File: src/rtl/game_status_unit.sv
// game_status_unit: status/event side of the game control loop.
// Debounces two pushbuttons into single-cycle press pulses, runs the 4 s timer,
// keeps the lives count and a free-running 8-bit LFSR for launch direction.
// Build option: define GAME_FAST_SIM_EN to shrink the timer threshold to 16 and
// the debounce threshold to 4 (widths unchanged) for fast simulation.

// Per-button synchronizer + two-state debouncer + press pulse generator.
module game_status_deb #(
   parameter int DEB_THR = 1000000,
   parameter int DEB_W   = 20
) (
   input  logic clk,
   input  logic rst_n,
   input  logic raw,
   output logic pulse
);
   typedef enum logic {STABLE_LO = 1'b0, STABLE_HI = 1'b1} deb_state_e;

   localparam logic [DEB_W-1:0] CNT_LAST = DEB_W'(DEB_THR - 1);

   logic [1:0]       sync;
   logic [DEB_W-1:0] cnt;
   deb_state_e       state;
   deb_state_e       state_d;

   // Two-flop synchronizer for the asynchronous button input.
   always_ff @(posedge clk or negedge rst_n) begin
      if (!rst_n) sync <= 2'b00;
      else        sync <= {sync[0], raw};
   end

   // Accept a level change only after it has held for DEB_THR cycles.
   always_ff @(posedge clk or negedge rst_n) begin
      if (!rst_n) begin
         cnt   <= '0;
         state <= STABLE_LO;
      end else if (sync[1] != state) begin
         if (cnt == CNT_LAST) begin
            cnt   <= '0;
            state <= (state == STABLE_LO) ? STABLE_HI : STABLE_LO;
         end else begin
            cnt <= cnt + DEB_W'(1);
         end
      end else begin
         cnt <= '0;
      end
   end

   // Registered rising-edge detect on the stable state: one pulse per press.
   always_ff @(posedge clk or negedge rst_n) begin
      if (!rst_n) begin
         state_d <= STABLE_LO;
         pulse   <= 1'b0;
      end else begin
         state_d <= state;
         pulse   <= (state == STABLE_HI) && (state_d == STABLE_LO);
      end
   end
endmodule

module game_status_unit #(
   parameter int FOUR_SEC_COUNT = 400000000,
   parameter int TIMER_W        = 29,
   parameter int DEB_CYCLES     = 1000000,
   parameter int DEB_W          = 20,
   parameter int LIVES_INIT     = 3,
   parameter int LIVES_W        = 2
) (
   input  logic               clk,
   input  logic               rst_n,
   input  logic               pb1_raw,
   input  logic               pb2_raw,
   input  logic               resettimer,
   input  logic               loadlives,
   input  logic               decrementlives,
   input  logic               loadrandom,
   output logic               pb1,
   output logic               pb2,
   output logic               foursec,
   output logic               nolives,
   output logic [LIVES_W-1:0] lives,
   output logic [7:0]         rand_val
);
`ifdef GAME_FAST_SIM_EN
   localparam int TIMER_THR = 16;
   localparam int DEB_THR   = 4;
`else
   localparam int TIMER_THR = FOUR_SEC_COUNT;
   localparam int DEB_THR   = DEB_CYCLES;
`endif

   localparam int NUM_BTN = 2;
   localparam logic [TIMER_W-1:0] TMR_LAST  = TIMER_W'(TIMER_THR - 1);
   localparam logic [LIVES_W-1:0] LIVES_RST = LIVES_W'(LIVES_INIT);

   logic [NUM_BTN-1:0] btn_raw;
   logic [NUM_BTN-1:0] btn_pulse;

   assign btn_raw = {pb2_raw, pb1_raw};
   assign pb1     = btn_pulse[0];
   assign pb2     = btn_pulse[1];

   // One independent debouncer per button.
   generate
      for (genvar b = 0; b < NUM_BTN; b++) begin : g_btn
         game_status_deb #(.DEB_THR(DEB_THR), .DEB_W(DEB_W)) u_deb (
            .clk   (clk),
            .rst_n (rst_n),
            .raw   (btn_raw[b]),
            .pulse (btn_pulse[b])
         );
      end
   endgenerate

   logic [TIMER_W-1:0] tmr_cnt;

   // Saturating interval timer; foursec latches high on the final count.
   always_ff @(posedge clk or negedge rst_n) begin
      if (!rst_n) begin
         tmr_cnt <= '0;
         foursec <= 1'b0;
      end else if (resettimer) begin
         tmr_cnt <= '0;
         foursec <= 1'b0;
      end else if (tmr_cnt == TMR_LAST) begin
         foursec <= 1'b1;
      end else begin
         tmr_cnt <= tmr_cnt + TIMER_W'(1);
      end
   end

   logic               dec_d;
   logic               dec_evt;
   logic [LIVES_W-1:0] lives_nxt;

   assign dec_evt = decrementlives & ~dec_d;

   // Next lives value: load wins over decrement, decrement floors at zero.
   always_comb begin
      lives_nxt = lives;
      if (loadlives)                        lives_nxt = LIVES_RST;
      else if (dec_evt && (lives != '0))    lives_nxt = lives - LIVES_W'(1);
   end

   // Lives register, nolives flag updated on the same edge, and edge history.
   always_ff @(posedge clk or negedge rst_n) begin
      if (!rst_n) begin
         lives   <= LIVES_RST;
         nolives <= (LIVES_RST == '0);
         dec_d   <= 1'b0;
      end else begin
         lives   <= lives_nxt;
         nolives <= (lives_nxt == '0);
         dec_d   <= decrementlives;
      end
   end

   logic [7:0] lfsr;

   // Free-running Galois LFSR (taps 0xB8); capture pre-step value on loadrandom.
   always_ff @(posedge clk or negedge rst_n) begin
      if (!rst_n) begin
         lfsr     <= 8'h01;
         rand_val <= 8'h00;
      end else begin
         lfsr <= lfsr[0] ? ((lfsr >> 1) ^ 8'hB8) : (lfsr >> 1);
         if (loadrandom) rand_val <= lfsr;
      end
   end
endmodule

File: config.mk
export PLATFORM = asap7
export DESIGN_NAME = game_status_unit
export DESIGN_NICKNAME = d
export VERILOG_FILES = /design/src/rtl/game_status_unit.sv
export SDC_FILE = /design/constraint.sdc
export NUM_CORES = 1
export LEC_CHECK = 0
export BUFFER_PORTS_ARGS = -buffer_cell BUFx4_ASAP7_75t_R
export CORE_ASPECT_RATIO = 0.5
export CORE_MARGIN = 0.5
export CORE_UTILIZATION = 45
export CORNER = TC
export CTS_CLUSTER_DIAMETER = 30
export DETAILED_ROUTE_END_ITERATION = 8
export PLACE_DENSITY_LB_ADDON = 0.12
export SLEW_MARGIN = 10
export SYNTH_ARGS = -nofsm -noshare
export SYNTH_HDL_FRONTEND = slang
export SYNTH_SLANG_ARGS = --single-unit
File: constraint.sdc
# times in ps, capacitances in fF
create_clock -name clk -period 900 [get_ports clk]
set_input_delay 135 -clock clk [delete_from_list [all_inputs] [get_ports clk]]
set_output_delay 135 -clock clk [all_outputs]
set_load 1 [all_outputs]
=== After elaboration in Yosys (flattened, before gate mapping) ===
Index checks and enable logic that the tools add are counted.

* Eq/ne operators: 6
* Reductions and logical operators: 8
* Bitwise gates (word level): 5
* $add $sub $neg: 4
* Muxes and demuxes: 13

{| class="wikitable"
|+ Operators by type and width
! kind !! number
|-
| $mux W20 || 4
|-
| $mux W29 || 2
|-
| $add A20 B1 Y20 const B || 2
|-
| $eq A20 B20 Y1 const B || 2
|-
| $add A29 B1 Y29 const B || 1
|-
| $eq A29 B29 Y1 const B || 1
|-
| $mux W8 || 1
|-
| $mux W1 || 4
|-
| $mux W2 || 2
|-
| $not A3 Y4 || 1
|-
| $reduce_and A2 Y1 || 2
|-
| $reduce_bool A2 Y1 || 2
|-
| $logic_and A1 B1 Y1 || 3
|-
| $not A1 Y1 || 3
|-
| $logic_not A2 Y1 || 1
|-
| $ne A1 B1 Y1 || 2
|-
| $ne A2 B2 Y1 const B || 1
|-
| $sub A2 B1 Y2 const B || 1
|-
| $and A1 B1 Y1 || 1
|}

* Output and inout bits: 14
* Word-level logic and storage cells: 53
* Input bits: 8
* Flip-flop bits (word level): 100

=== Depth between registers and ports, before layout ===
Gate-level depths: netlist (run 1).

* Word-level depth: 6
* Gate-level depth with buffers: 7
* Depth with buffers taken out: 5

=== Cells and area by module ===
From an unflattened synthesis (run 1), not the netlist that was laid out.

* Cells, all modules: 449
* Area, all modules: 70.786 um2

{| class="wikitable"
|+ By module, submodules not included
! module !! times used !! area each (um2) !! cells an instance
|-
| game_status_unit || 1 || 33.476 || 208
|-
| game_status_deb (g_btn[1].u_deb) || 1 || 18.721 || 121
|-
| game_status_deb (g_btn[0].u_deb) || 1 || 18.590 || 120
|}

=== Least setup slack after synthesis (run 1) ===
Ideal clock, no wire load.

* Kind: register to register
* Start point: reg g_btn[1].u_deb.cnt[0]
* End point: reg g_btn[1].u_deb.cnt[15]
* Library setup time: 18.8 ps
* Cell stages (with the launch flop): 7
* Period minus slack after synthesis: 332.0 ps
* Slack: 568.0 ps
* Arrival time: 313.2 ps
* Path through: DFFASRHQNx1 OR5x1 OR5x1 BUFx3 OR3x1 XOR2x2 AND2x2

* Longest elaborated chain between the ends: 3

{| class="wikitable"
|+ Ends and longest elaborated chain
! item !! RTL line !! source
|-
| start, declared || 22 || <nowiki>logic [DEB_W-1:0] cnt;</nowiki>
|-
| start signal, assigned || 42 || <nowiki>cnt <= cnt + DEB_W'(1);</nowiki>
|-
| $add A20 B1 Y20 / $eq A20 B20 Y1 (equally long branches) || 42, 38 ||
|-
| $mux W20 * || 38 || <nowiki>if (cnt == CNT_LAST) begin</nowiki>
|-
| $mux W20 * || 37 || <nowiki>end else if (sync[1] != state) begin</nowiki>
|}

Every way passes the cells marked *; elsewhere a longest branch is shown, timed or not.
A chain may end at the register's enable or synchronous reset.

=== Worst setup path after layout (run 1) ===
* Start point: reg g_btn[1].u_deb.cnt[0]
* End point: reg g_btn[1].u_deb.cnt[17]

The elaborated chain is that of the path after synthesis.

==> results of run 1 <==
-- per-stage QoR --
| stage | util | hold slack [ps] | instance area (um2) |
|---|---|---|---|
| 2_1_floorplan | - | 46.6 | 71.3 |
| 3_3_place_gp | 0.516 | 46.9 | 74.1 |
| 3_5_place_dp | 0.516 | 47.5 | 74.1 |
| 4_1_cts | 0.527 | 45.9 | 75.8 |
| 5_1_grt | 0.527 | 46.5 | 75.8 |
| 6_report | 0.527 | 45.1 | 75.8 |
-- synthesized netlist by cell type --
| cell type | instances | area share |
|---|---|---|
| BUFx2 | 10 | 0.011 |
| AOI211x1 | 2 | 0.0052 |
| BUFx6f | 2 | 0.0044 |
| AOI221x1 | 1 | 0.0030 |
| AND2x2 | 16 | 0.021 |
| OAI21x1 | 17 | 0.030 |
| NAND2x1 | 49 | 0.064 |
| AOI21x1 | 2 | 0.0035 |
| OR4x1 | 19 | 0.029 |
| OR3x1 | 26 | 0.034 |
| OR2x2 | 12 | 0.016 |
| OA211x2 | 8 | 0.014 |
| OA21x2 | 15 | 0.023 |
| XNOR2x1 | 1 | 0.0026 |
| AND3x2 | 2 | 0.0030 |
| AO21x1 | 4 | 0.0052 |
| AND4x1 | 3 | 0.0046 |
| OR5x1 | 9 | 0.016 |
| AND3x1 | 40 | 0.052 |
| BUFx3 | 2 | 0.0026 |
| DFFASRHQNx1 | 100 | 0.57 |
| AND5x1 | 4 | 0.0070 |
| TIEHIx1 | 1 | 0.00065 |
| NOR2x1 | 7 | 0.0091 |
| XNOR2x2 | 3 | 0.0072 |
| NOR3x1 | 3 | 0.0072 |
| INVx1 | 42 | 0.027 |
| XOR2x2 | 12 | 0.029 |
| OR4x2 | 2 | 0.0035 |
-- logic make-up (layout without fill, tap and decap cells) --
family                 count (synthesis)  in the layout  share of synthesized area
flip-flops                           100            100                      0.566
AND/OR/NAND/NOR                      192            192                      0.266
buffers and inverters                 56             80                     0.0453
other                                  1            100                   0.000653
XOR/XNOR                              16             16                     0.0385
AO/OA/AOI/OAI                         49             49                     0.0834
-- path summary, 6_finish.rpt --
check | endpoint | slack (ps)
max | g_btn[1].u_deb.cnt[17]$_DFF_PN0_ | 531
min | g_btn[1].u_deb.sync[1]$_DFF_PN0_ | 45
max reg2reg | g_btn[1].u_deb.cnt[17]$_DFF_PN0_ | 531
min reg2reg | g_btn[1].u_deb.sync[1]$_DFF_PN0_ | 45
max in group asynchronous | lfsr[0]$_DFF_PN1_ | 652
min in group asynchronous | tmr_cnt[20]$_DFFE_PN0P_ | 83
-- final cells by class --
type / instances / area share
repair buffers: 22 / 0.0294
clock buffers: 12 / 0.0164
clock inverters: 4 / 0.00539
inverters: 42 / 0.0242
tie cells: 100 / 0.0577
well taps: 62 / 0.0239
multi-input cells: 257 / 0.343
flip-flops and latches: 100 / 0.500
-- power by group through the flow --
stage                     combinational, mW  sequential (mW)  clock [mW]
after CTS                            0.0154           0.0804      0.0734
after floorplan                      0.0101           0.0830           0
after global routing                 0.0165           0.0806      0.0765
final                                0.0153           0.0805      0.0715
after detailed placement             0.0154           0.0831           0
after global placement               0.0153           0.0831           0
-- metal layers --
metal  global-route usage  vias up  part of all wire  routed length (um)
M6                      0        0                 0                   0
M3                  0.144      153              0.49                 475
M7                      0        -                 0                   0
M4                 0.0281       32             0.065                  63
M5                 0.0208        0             0.023                  22
M1                      -     1543                 -                   -
M2                  0.172     2356              0.42                 412
-- sequential cells by signal, summed over array words and instances (netlist names), 4 cells and up --
signal / cells
tmr_cnt: 29
g_btn.u_deb.sync: 4
lfsr: 8
g_btn.u_deb.cnt: 40
rand_val: 8
-- critical path, cell delays in order (launching register included) --
cell	delay, ps
DFFASRHQNx1	79
OR5x1	72
OR5x1	90
OR3x1	52
XOR2x2	38
AND2x2	19
==> run summary, run 1 <==
Port bufs: 21
GP Congestion: 0.548
Die X: 18.2 um
Core area: 144 um2
Post-CTS Resized: 0
Max cap viols: 0
Placed Instances: 583
Comb power frac: 0.092
WL final: 975 um
Die H: 9.63 um
# setup viols final: 0
Clk sinks: 100
GRT Total Usage: 0.0742
P_int: 0.111 mW
HPWL reported at the end of detailed placement: 662 um
Seq/Total Area, Yosys: 0.566
Inserted Diodes: 0
CTS Hold Bufs: 0
Post-synthesis instance total: 414
TritonRoute pass-1 iters: 3
Synth Area per Inst: 0.162 um2
RR Startpoint: g_btn[1].u_deb.cnt[0]$_DFF_PN0_
Pwr Density: 2210 mW/mm2
Net load switching power: 0.0564 mW
Total power draw: 0.167 mW
Peak supply drop: 0.000599 V
Initial DRC count: 115
Net count, final: 540
Setup TNS: 0 ps
Flop pwr share: 0.481
H-tree depth: 3
Tightest Pin Transition: 171 ps
Wire length per cell: 1.63 um
#FFs+latches synth: 100
Arr. time, crit path: 420 ps
Post-CTS setup buffers: 0
Worst setup SP type: flop
Register area: 37.9 um2
Area of the multi-input gates: 26.0 um2
Clock power share: 0.428
Required time of the critical path: 952 ps
Place WS: 541 ps
Final worst clock skew: 5.58 ps
Layout area overhead: 13.2%
Reg clk slew, reported paths: 31 ps
Hold Path Stages: 1
DRT antenna net count: 0
First-pass GRT wire length: 1680 um
Share of cells above drive strength 1: 0.201
Synthesized cell area: 67.0 um2
Slew Viols, Final: 0
Worst skew pair latency: 68 ps
Vias in the first global route: 3663
Worst Setup End Kind: flop
Status: finished clean
DRC: 0
Hold Crit Start: g_btn[1].u_deb.sync[0]$_DFF_PN0_
Max Freq: 2710 MHz
I/O Pins: 22
Fin crit period: 369 ps
TritonCTS clock tree: built
Total grt overflow: 0
Drt via density: 6.82
RSZ-0062 raised after global routing: no
TritonCTS buffer count: 9
Maximum root-to-sink buffer count: 2
Distinct cells, synth: 29
Via count: 4084
Die area: 176 um2
Final Non-Filler Cells: 599
Leak pwr: 47.8 nW
Largest net degree at the start of global routing: 52
Initial Utilization: 0.466
Depth of the most critical reg-to-reg path: 5
FILL cells: 765
# rows: 31
Switching Share: 0.337
Final worst-path cycle share: 0.410
Worst setup slack after layout: 531 ps
CP Max Fanout: 12
Crit. Startpoint: g_btn[1].u_deb.cnt[0]$_DFF_PN0_
Hold WC Path Type: reg2reg
Fin. Hold Viols: 0
Kind of critical path: reg2reg
Most frequent cells in the layout: DFFASRHQNx1 (100), TIEHIx1 (100), NAND2x1 (49)
YS warnings: 1
Relative slew slack: 0.467
CTS root buffer: BUFx4
(Power assumes the default switching activity.)
==> inputs of run 2 (changes only) <==
Settings changed: ABC_AREA set to 1.
Clock period 900 ps to 310 ps, I/O delays scaled along.
==> run 2 against run 1 <==
Global-route usage is 0.30 points higher. Synthesized cell count grew 31%. Cell count rose by 26%. Critical path depth increased by 2. Hold slack worse by 37 ps. Clock-buffer cell count shrank 1. Sequential cell count unchanged. Power grew to 2.9 times the previous value. Utilization is 0.39 points lower. Critical endpoint is now tmr_cnt[24]$_DFFE_PN0P_. Largest cell class unchanged.
==> run summary, run 2 <==
Post-CTS Resized: 0 (unchanged)
WL final: 1210 um (was 975 um)
Die area: 206 um2 (was 176 um2)
Worst setup SP type: flop (unchanged)
M2 Routed Length: 534 um (was 412 um)
Via count: 4734 (was 4084)
Clk sinks: 100 (unchanged)
DR WL M4: 68 um (was 63 um)
Worst Setup End Kind: flop (unchanged)
Kind of critical path: reg2reg (unchanged)
Commonest cells post-synth: DFFASRHQNx1 (100), NOR2x1 (81), INVx1 (72) (was DFFASRHQNx1 (100), NAND2x1 (49), INVx1 (42))
Reg with most FFs: g_btn.u_deb.cnt (unchanged)
#FFs+latches synth: 100 (unchanged)
Setup TNS: 0 ps (unchanged)
Total grt overflow: 0 (unchanged)
GP Congestion: 0.522 (was 0.548)
Post-CTS setup buffers: 0 (unchanged)
Die X: 19.8 um (was 18.2 um)
H-tree depth: 3 (unchanged)
I/O Pins: 22 (unchanged)
GRT busiest layer: M2 (unchanged)
Synthesized cell area: 79.4 um2 (was 67.0 um2)
Post-synthesis instance total: 544 (was 414)
Wire length per cell: 1.60 um (was 1.63 um)
YS warnings: 1 (unchanged)
Pwr Density: 5410 mW/mm2 (was 2210 mW/mm2)
Synth Area per Inst: 0.146 um2 (was 0.162 um2)
Tightest Pin Transition: 172 ps (was 171 ps)
Vias in the first global route: 4459 (was 3663)
Synth top area share: 0.478 (was 0.566)
Fin. Hold Viols: 0 (unchanged)
Maximum root-to-sink buffer count: 2 (unchanged)
Max cap viols: 0 (unchanged)
Worst setup slack after layout: 45.1 ps (was 531 ps)
Total power draw: 0.487 mW (was 0.167 mW)
Leak pwr: 57.8 nW (was 47.8 nW)
Required time of the critical path: 360 ps (was 952 ps)
GR Layer Usage M2: 0.190 (was 0.172)
Initial Utilization: 0.461 (was 0.466)
Worst skew pair latency: 69 ps (was 68 ps)
Most frequent cells in the layout: DFFASRHQNx1 (100), TIEHIx1 (100), NOR2x1 (81) (was DFFASRHQNx1 (100), TIEHIx1 (100), NAND2x1 (49))
# rows: 34 (was 31)
CP Max Fanout: 5 (was 12)
GRT M3 Usage: 0.149 (was 0.144)
Layout area overhead: 13.4% (was 13.2%)
Core area: 172 um2 (was 144 um2)
Distinct cells, synth: 29 (unchanged)
Place WS: 50.5 ps (was 541 ps)
Status: finished clean (unchanged)
Largest net degree at the start of global routing: 58 (was 52)
Peak supply drop: 0.00244 V (was 0.000599 V)
Inserted Diodes: 0 (unchanged)
First-pass GRT wire length: 2050 um (was 1680 um)
Regs by FF count: g_btn.u_deb.cnt (40), tmr_cnt (29) (unchanged)
Relative slew slack: 0.463 (was 0.467)
Max Freq: 3780 MHz (was 2710 MHz)
Seq/Total Area, Yosys: 0.478 (was 0.566)
Synth area leader: DFFASRHQNx1 (unchanged)
Die H: 10.4 um (was 9.63 um)
Final worst clock skew: 6.11 ps (was 5.58 ps)
GRT Total Usage: 0.0772 (was 0.0742)
M3 wire len: 589 um (was 475 um)
Largest register FFs: 40 (unchanged)
Area post-placement: 87.5 um2 (was 74.1 um2)
DRC: 0 (unchanged)
Ys flop type: DFFASRHQNx1 (unchanged)
Hold WC Path Type: in2async (was reg2reg)
TritonCTS buffer count: 9 (unchanged)
Slew Viols, Final: 0 (unchanged)
# setup viols final: 0 (unchanged)
TritonRoute pass-1 iters: 2 (was 3)
FFs w/ async S/R, synth: 1.00 (unchanged)
Initial DRC count: 116 (was 115)
Final worst-path cycle share: 0.854 (was 0.410)
Share of cells above drive strength 1: 0.187 (was 0.201)
Fin crit period: 265 ps (was 369 ps)
Drt via density: 6.29 (was 6.82)
Reg clk slew, reported paths: 32 ps (was 31 ps)
CTS root buffer: BUFx4 (unchanged)
Ranking of synthesized cells by area: DFFASRHQNx1 (48%), NOR2x1 (8.9%), NAND2x1 (6.4%) (was DFFASRHQNx1 (57%), NAND2x1 (6.4%), AND3x1 (5.2%))
TritonCTS clock tree: built (unchanged)
Port bufs: 21 (unchanged)
DRT antenna net count: 0 (unchanged)
M4 Usage GRT: 0.0269 (was 0.0281)
Cell area after layout: 90.0 um2 (was 75.8 um2)
RSZ-0062 raised after global routing: no (unchanged)
Net count, final: 688 (was 540)
Top-count cell post-synth: DFFASRHQNx1 (unchanged)
Arr. time, crit path: 315 ps (was 420 ps)
HPWL reported at the end of detailed placement: 894 um (was 662 um)
==> run 2: cell types whose count changed after synthesis, moves of 9 or more <==
cell / previous run / this run
NOR2x1: 7 / 81
AOI21x1: 2 / 38
INVx1: 42 / 72
AO21x1: 4 / 29
OR4x1: 19 / 0
OR3x1: 26 / 9
NAND3x1: 0 / 12
OR2x2: 12 / 0
AND2x2: 16 / 26
NAND2x1: 49 / 58
NAND2x2: 0 / 9
OR5x1: 9 / 0
==> run 2: repair_timing <==
action / 4_1_cts / 5_1_grt
endpoints found under the setup margin: 0 / 0
endpoints found under the hold margin: 6 / 0
hold buffers: 8 / 0
==> run 2: worst max-delay path, cell delays in order (launching register included) <==
cell and delay, ps:
DFFASRHQNx1 78, NOR2x2 25, NAND2x2 27, NOR2x1 26
NAND2x1 30, NOR2x2 24, AO21x1 27, NOR2x1 10
==> run 2: power by group <==
| group | total [mW] | switching (mW) | internal (mW) |
|---|---|---|---|
| combinational | 0.0468 | 0.0319 | 0.0149 |
| sequential | 0.227 | 0.00407 | 0.223 |
| clock | 0.214 | 0.137 | 0.0767 |
==> run 2: final cells by class <==
type,instances,area [um2]
clock buffer,11,1.17
clock inverter,5,0.729
fill,936,82.0
inverter,75,3.37
multi-input combinational,360,37.3
sequential,100,37.9
tap,68,1.98
tie,100,4.37
timing repair buffer,34,3.22
==> run 2: routing by layer <==
metal	share of wire	up-vias
M7	0	-
M6	0	0
M5	0.011	0
M4	0.056	22
M3	0.49	131
M2	0.44	2690
M1	-	1891
==> run 2: path summary, 6_finish.rpt <==
kind / slack [ps] / from / cells past startpoint / end
min: 8 / rst_n / 2 / g_btn[1].u_deb.cnt[12]$_DFF_PN0_
max reg2reg: 45 / tmr_cnt[0]$_DFFE_PN0P_ / 7 / tmr_cnt[24]$_DFFE_PN0P_
min in group clk: 14 / pb1_raw / 3 / g_btn[0].u_deb.sync[0]$_DFF_PN0_
min reg2reg: 44 / g_btn[0].u_deb.sync[0]$_DFF_PN0_ / 1 / g_btn[0].u_deb.sync[1]$_DFF_PN0_
max in group asynchronous: 214 / rst_n / 3 / tmr_cnt[10]$_DFFE_PN0P_
max: 45 / tmr_cnt[0]$_DFFE_PN0P_ / 7 / tmr_cnt[24]$_DFFE_PN0P_
==> run 2: kinds of logic after synthesis <==
| group | count (synthesis) | synth area share |
|---|---|---|
| buffers and inverters | 83 | 0.0524 |
| AND/OR/NAND/NOR | 254 | 0.317 |
| other | 1 | 0.000551 |
| AO/OA/AOI/OAI | 90 | 0.120 |
| XOR/XNOR | 16 | 0.0323 |
| flip-flops | 100 | 0.478 |
==> run 2: through the flow <==
| stage | hold WS [ps] | util | std cells |
|---|---|---|---|
| 2_1_floorplan | 19.8 | - | 643 |
| 3_3_place_gp | 47.0 | 0.509 | 729 |
| 3_5_place_dp | 47.5 | 0.509 | 729 |
| 4_1_cts | 11.6 | 0.523 | 753 |
| 5_1_grt | 8.04 | 0.523 | 753 |
| 6_report | 7.66 | 0.523 | 753 |
==> inputs of run 3 (changes only) <==
Clock period 310 ps to 320 ps, I/O delays scaled along.
==> run 3 against run 2 <==
Design area down 0.15%. Combinational power decreased by 3%. Critical path depth is the same. Clock-buffer cell count is the same. Sequential cell count unchanged. Critical path type unchanged. Largest cell class unchanged.
==> run summary, run 3 (same netlist as run 2, synthesis figures left out) <==
H-tree depth: 3 (unchanged)
M3 wire len: 581 um (was 589 um)
Worst setup SP type: flop (unchanged)
Place WS: 58.6 ps (was 50.5 ps)
Reg clk slew, reported paths: 33 ps (was 32 ps)
Worst setup slack after layout: 54.3 ps (was 45.1 ps)
Initial Utilization: 0.461 (unchanged)
Die H: 10.4 um (unchanged)
Initial DRC count: 65 (was 116)
Peak supply drop: 0.00225 V (was 0.00244 V)
Vias in the first global route: 4524 (was 4459)
Status: finished clean (unchanged)
DR WL M4: 72 um (was 68 um)
Die area: 206 um2 (unchanged)
Max Used Layer: M5 (unchanged)
CP Max Fanout: 8 (was 5)
WL final: 1200 um (was 1210 um)
Final worst clock skew: 6.39 ps (was 6.11 ps)
CTS root buffer: BUFx4 (unchanged)
# setup viols final: 0 (unchanged)
Largest register FFs: 40 (unchanged)
Wire length per cell: 1.60 um (about the same)
Max cap viols: 0 (unchanged)
Slew Viols, Final: 0 (unchanged)
GRT Total Usage: 0.0772 (about the same)
Hold WC Path Type: in2async (unchanged)
Pwr Density: 5440 mW/mm2 (was 5410 mW/mm2)
DRC: 0 (unchanged)
TritonCTS clock tree: built (unchanged)
HPWL reported at the end of detailed placement: 898 um (was 894 um)
Net count, final: 687 (was 688)
Tightest Pin Transition: 176 ps (was 172 ps)
Core area: 172 um2 (unchanged)
Kind of critical path: reg2reg (unchanged)
Arr. time, crit path: 318 ps (was 315 ps)
Finished Core Util: 0.523 (about the same)
Reg with most FFs: g_btn.u_deb.cnt (unchanged)
Port bufs: 21 (unchanged)
Die X: 19.8 um (unchanged)
Final worst-path cycle share: 0.830 (was 0.854)
Inserted Diodes: 0 (unchanged)
Worst Setup End Kind: flop (unchanged)
Regs by FF count: g_btn.u_deb.cnt (40), tmr_cnt (29) (unchanged)
Setup TNS: 0 ps (unchanged)
Share of cells above drive strength 1: 0.186 (was 0.187)
Leak pwr: 57.9 nW (was 57.8 nW)
Post-CTS setup buffers: 0 (unchanged)
Clk sinks: 100 (unchanged)
Via count: 4750 (was 4734)
Max Freq: 3760 MHz (was 3780 MHz)
DRT antenna net count: 0 (unchanged)
RSZ-0062 raised after global routing: no (unchanged)
Fin. Hold Viols: 0 (unchanged)
TritonRoute pass-1 iters: 4 (was 2)
I/O Pins: 22 (unchanged)
Depth of the most critical reg-to-reg path: 7 (unchanged)
Most frequent cells in the layout: DFFASRHQNx1 (100), TIEHIx1 (100), NOR2x1 (81) (unchanged)
Total grt overflow: 0 (unchanged)
# rows: 34 (unchanged)
Relative slew slack: 0.450 (was 0.463)
Required time of the critical path: 372 ps (was 360 ps)
Largest net degree at the start of global routing: 63 (was 58)
TritonCTS buffer count: 9 (unchanged)
GP Congestion: 0.524 (was 0.522)
First-pass GRT wire length: 2060 um (was 2050 um)
M2 Routed Length: 532 um (was 534 um)
Maximum root-to-sink buffer count: 2 (unchanged)
Fin crit period: 266 ps (was 265 ps)
Worst skew pair latency: 70 ps (was 69 ps)
Layout area overhead: 13.2% (was 13.4%)
Drt via density: 6.32 (was 6.29)
## run 3: final cells by class
type,instances,area (um2)
Clock inverter,5,0.612
Inverter,75,3.37
Tap cell,68,1.98
Tie cell,100,4.37
Sequential cell,100,37.9
Multi-Input combinational cell,360,37.3
Timing Repair Buffer,33,3.08
Fill cell,926,82.1
Clock buffer,11,1.30
## run 3: per-layer routing
metal | vias up | global-route usage
M1 | 1889 | -
M2 | 2696 | 0.187
M3 | 140 | 0.151
M4 | 25 | 0.0273
M5 | 0 | 0.0136
M6 | 0 | 0
M7 | - | 0
## run 3: repair_timing
item	CTS	global route
endpoints found under the setup margin	0	0
resized for setup	0	0
hold buffers	8	0
hold endpoints to repair	5	0
## run 3: per-stage QoR
stage                     cells  cell area (um2)  hold WS [ps]  total power, mW
after floorplan             643             83.7          21.3            0.256
after global placement      728             87.4          47.0            0.271
after detailed placement    728             87.4          47.1            0.271
after CTS                   752             89.9          13.1            0.494
after global routing        752             89.9          11.0            0.508
final                       752             89.9          11.6            0.489
## run 3: worst paths after layout
check,from,end,slack (ps)
max in group asynchronous,rst_n,tmr_cnt[21]$_DFFE_PN0P_,215
setup reg to reg,g_btn[0].u_deb.cnt[0]$_DFF_PN0_,g_btn[0].u_deb.cnt[12]$_DFF_PN0_,54
hold reg to reg,g_btn[1].u_deb.sync[0]$_DFF_PN0_,g_btn[1].u_deb.sync[1]$_DFF_PN0_,41
setup / recovery,g_btn[0].u_deb.cnt[0]$_DFF_PN0_,g_btn[0].u_deb.cnt[12]$_DFF_PN0_,54
hold / removal,rst_n,g_btn[1].u_deb.cnt[12]$_DFF_PN0_,12
min in group clk,pb2_raw,g_btn[1].u_deb.sync[0]$_DFF_PN0_,15
## run 3: critical path: stages (launching register included)
cell and delay, ps:
DFFASRHQNx1 78, NOR2x2 24, NAND2x1 29, NOR2x2 28, NAND2x2 24, INVx4 16
NAND2x1 18, AND3x2 31
## run 3: power breakdown
| part | switching, mW | total [mW] | internal [mW] |
|---|---|---|---|
| Sequential | 0.00394 | 0.220 | 0.216 |
| Clock | 0.138 | 0.225 | 0.0865 |
| Combinational | 0.0309 | 0.0452 | 0.0142 |
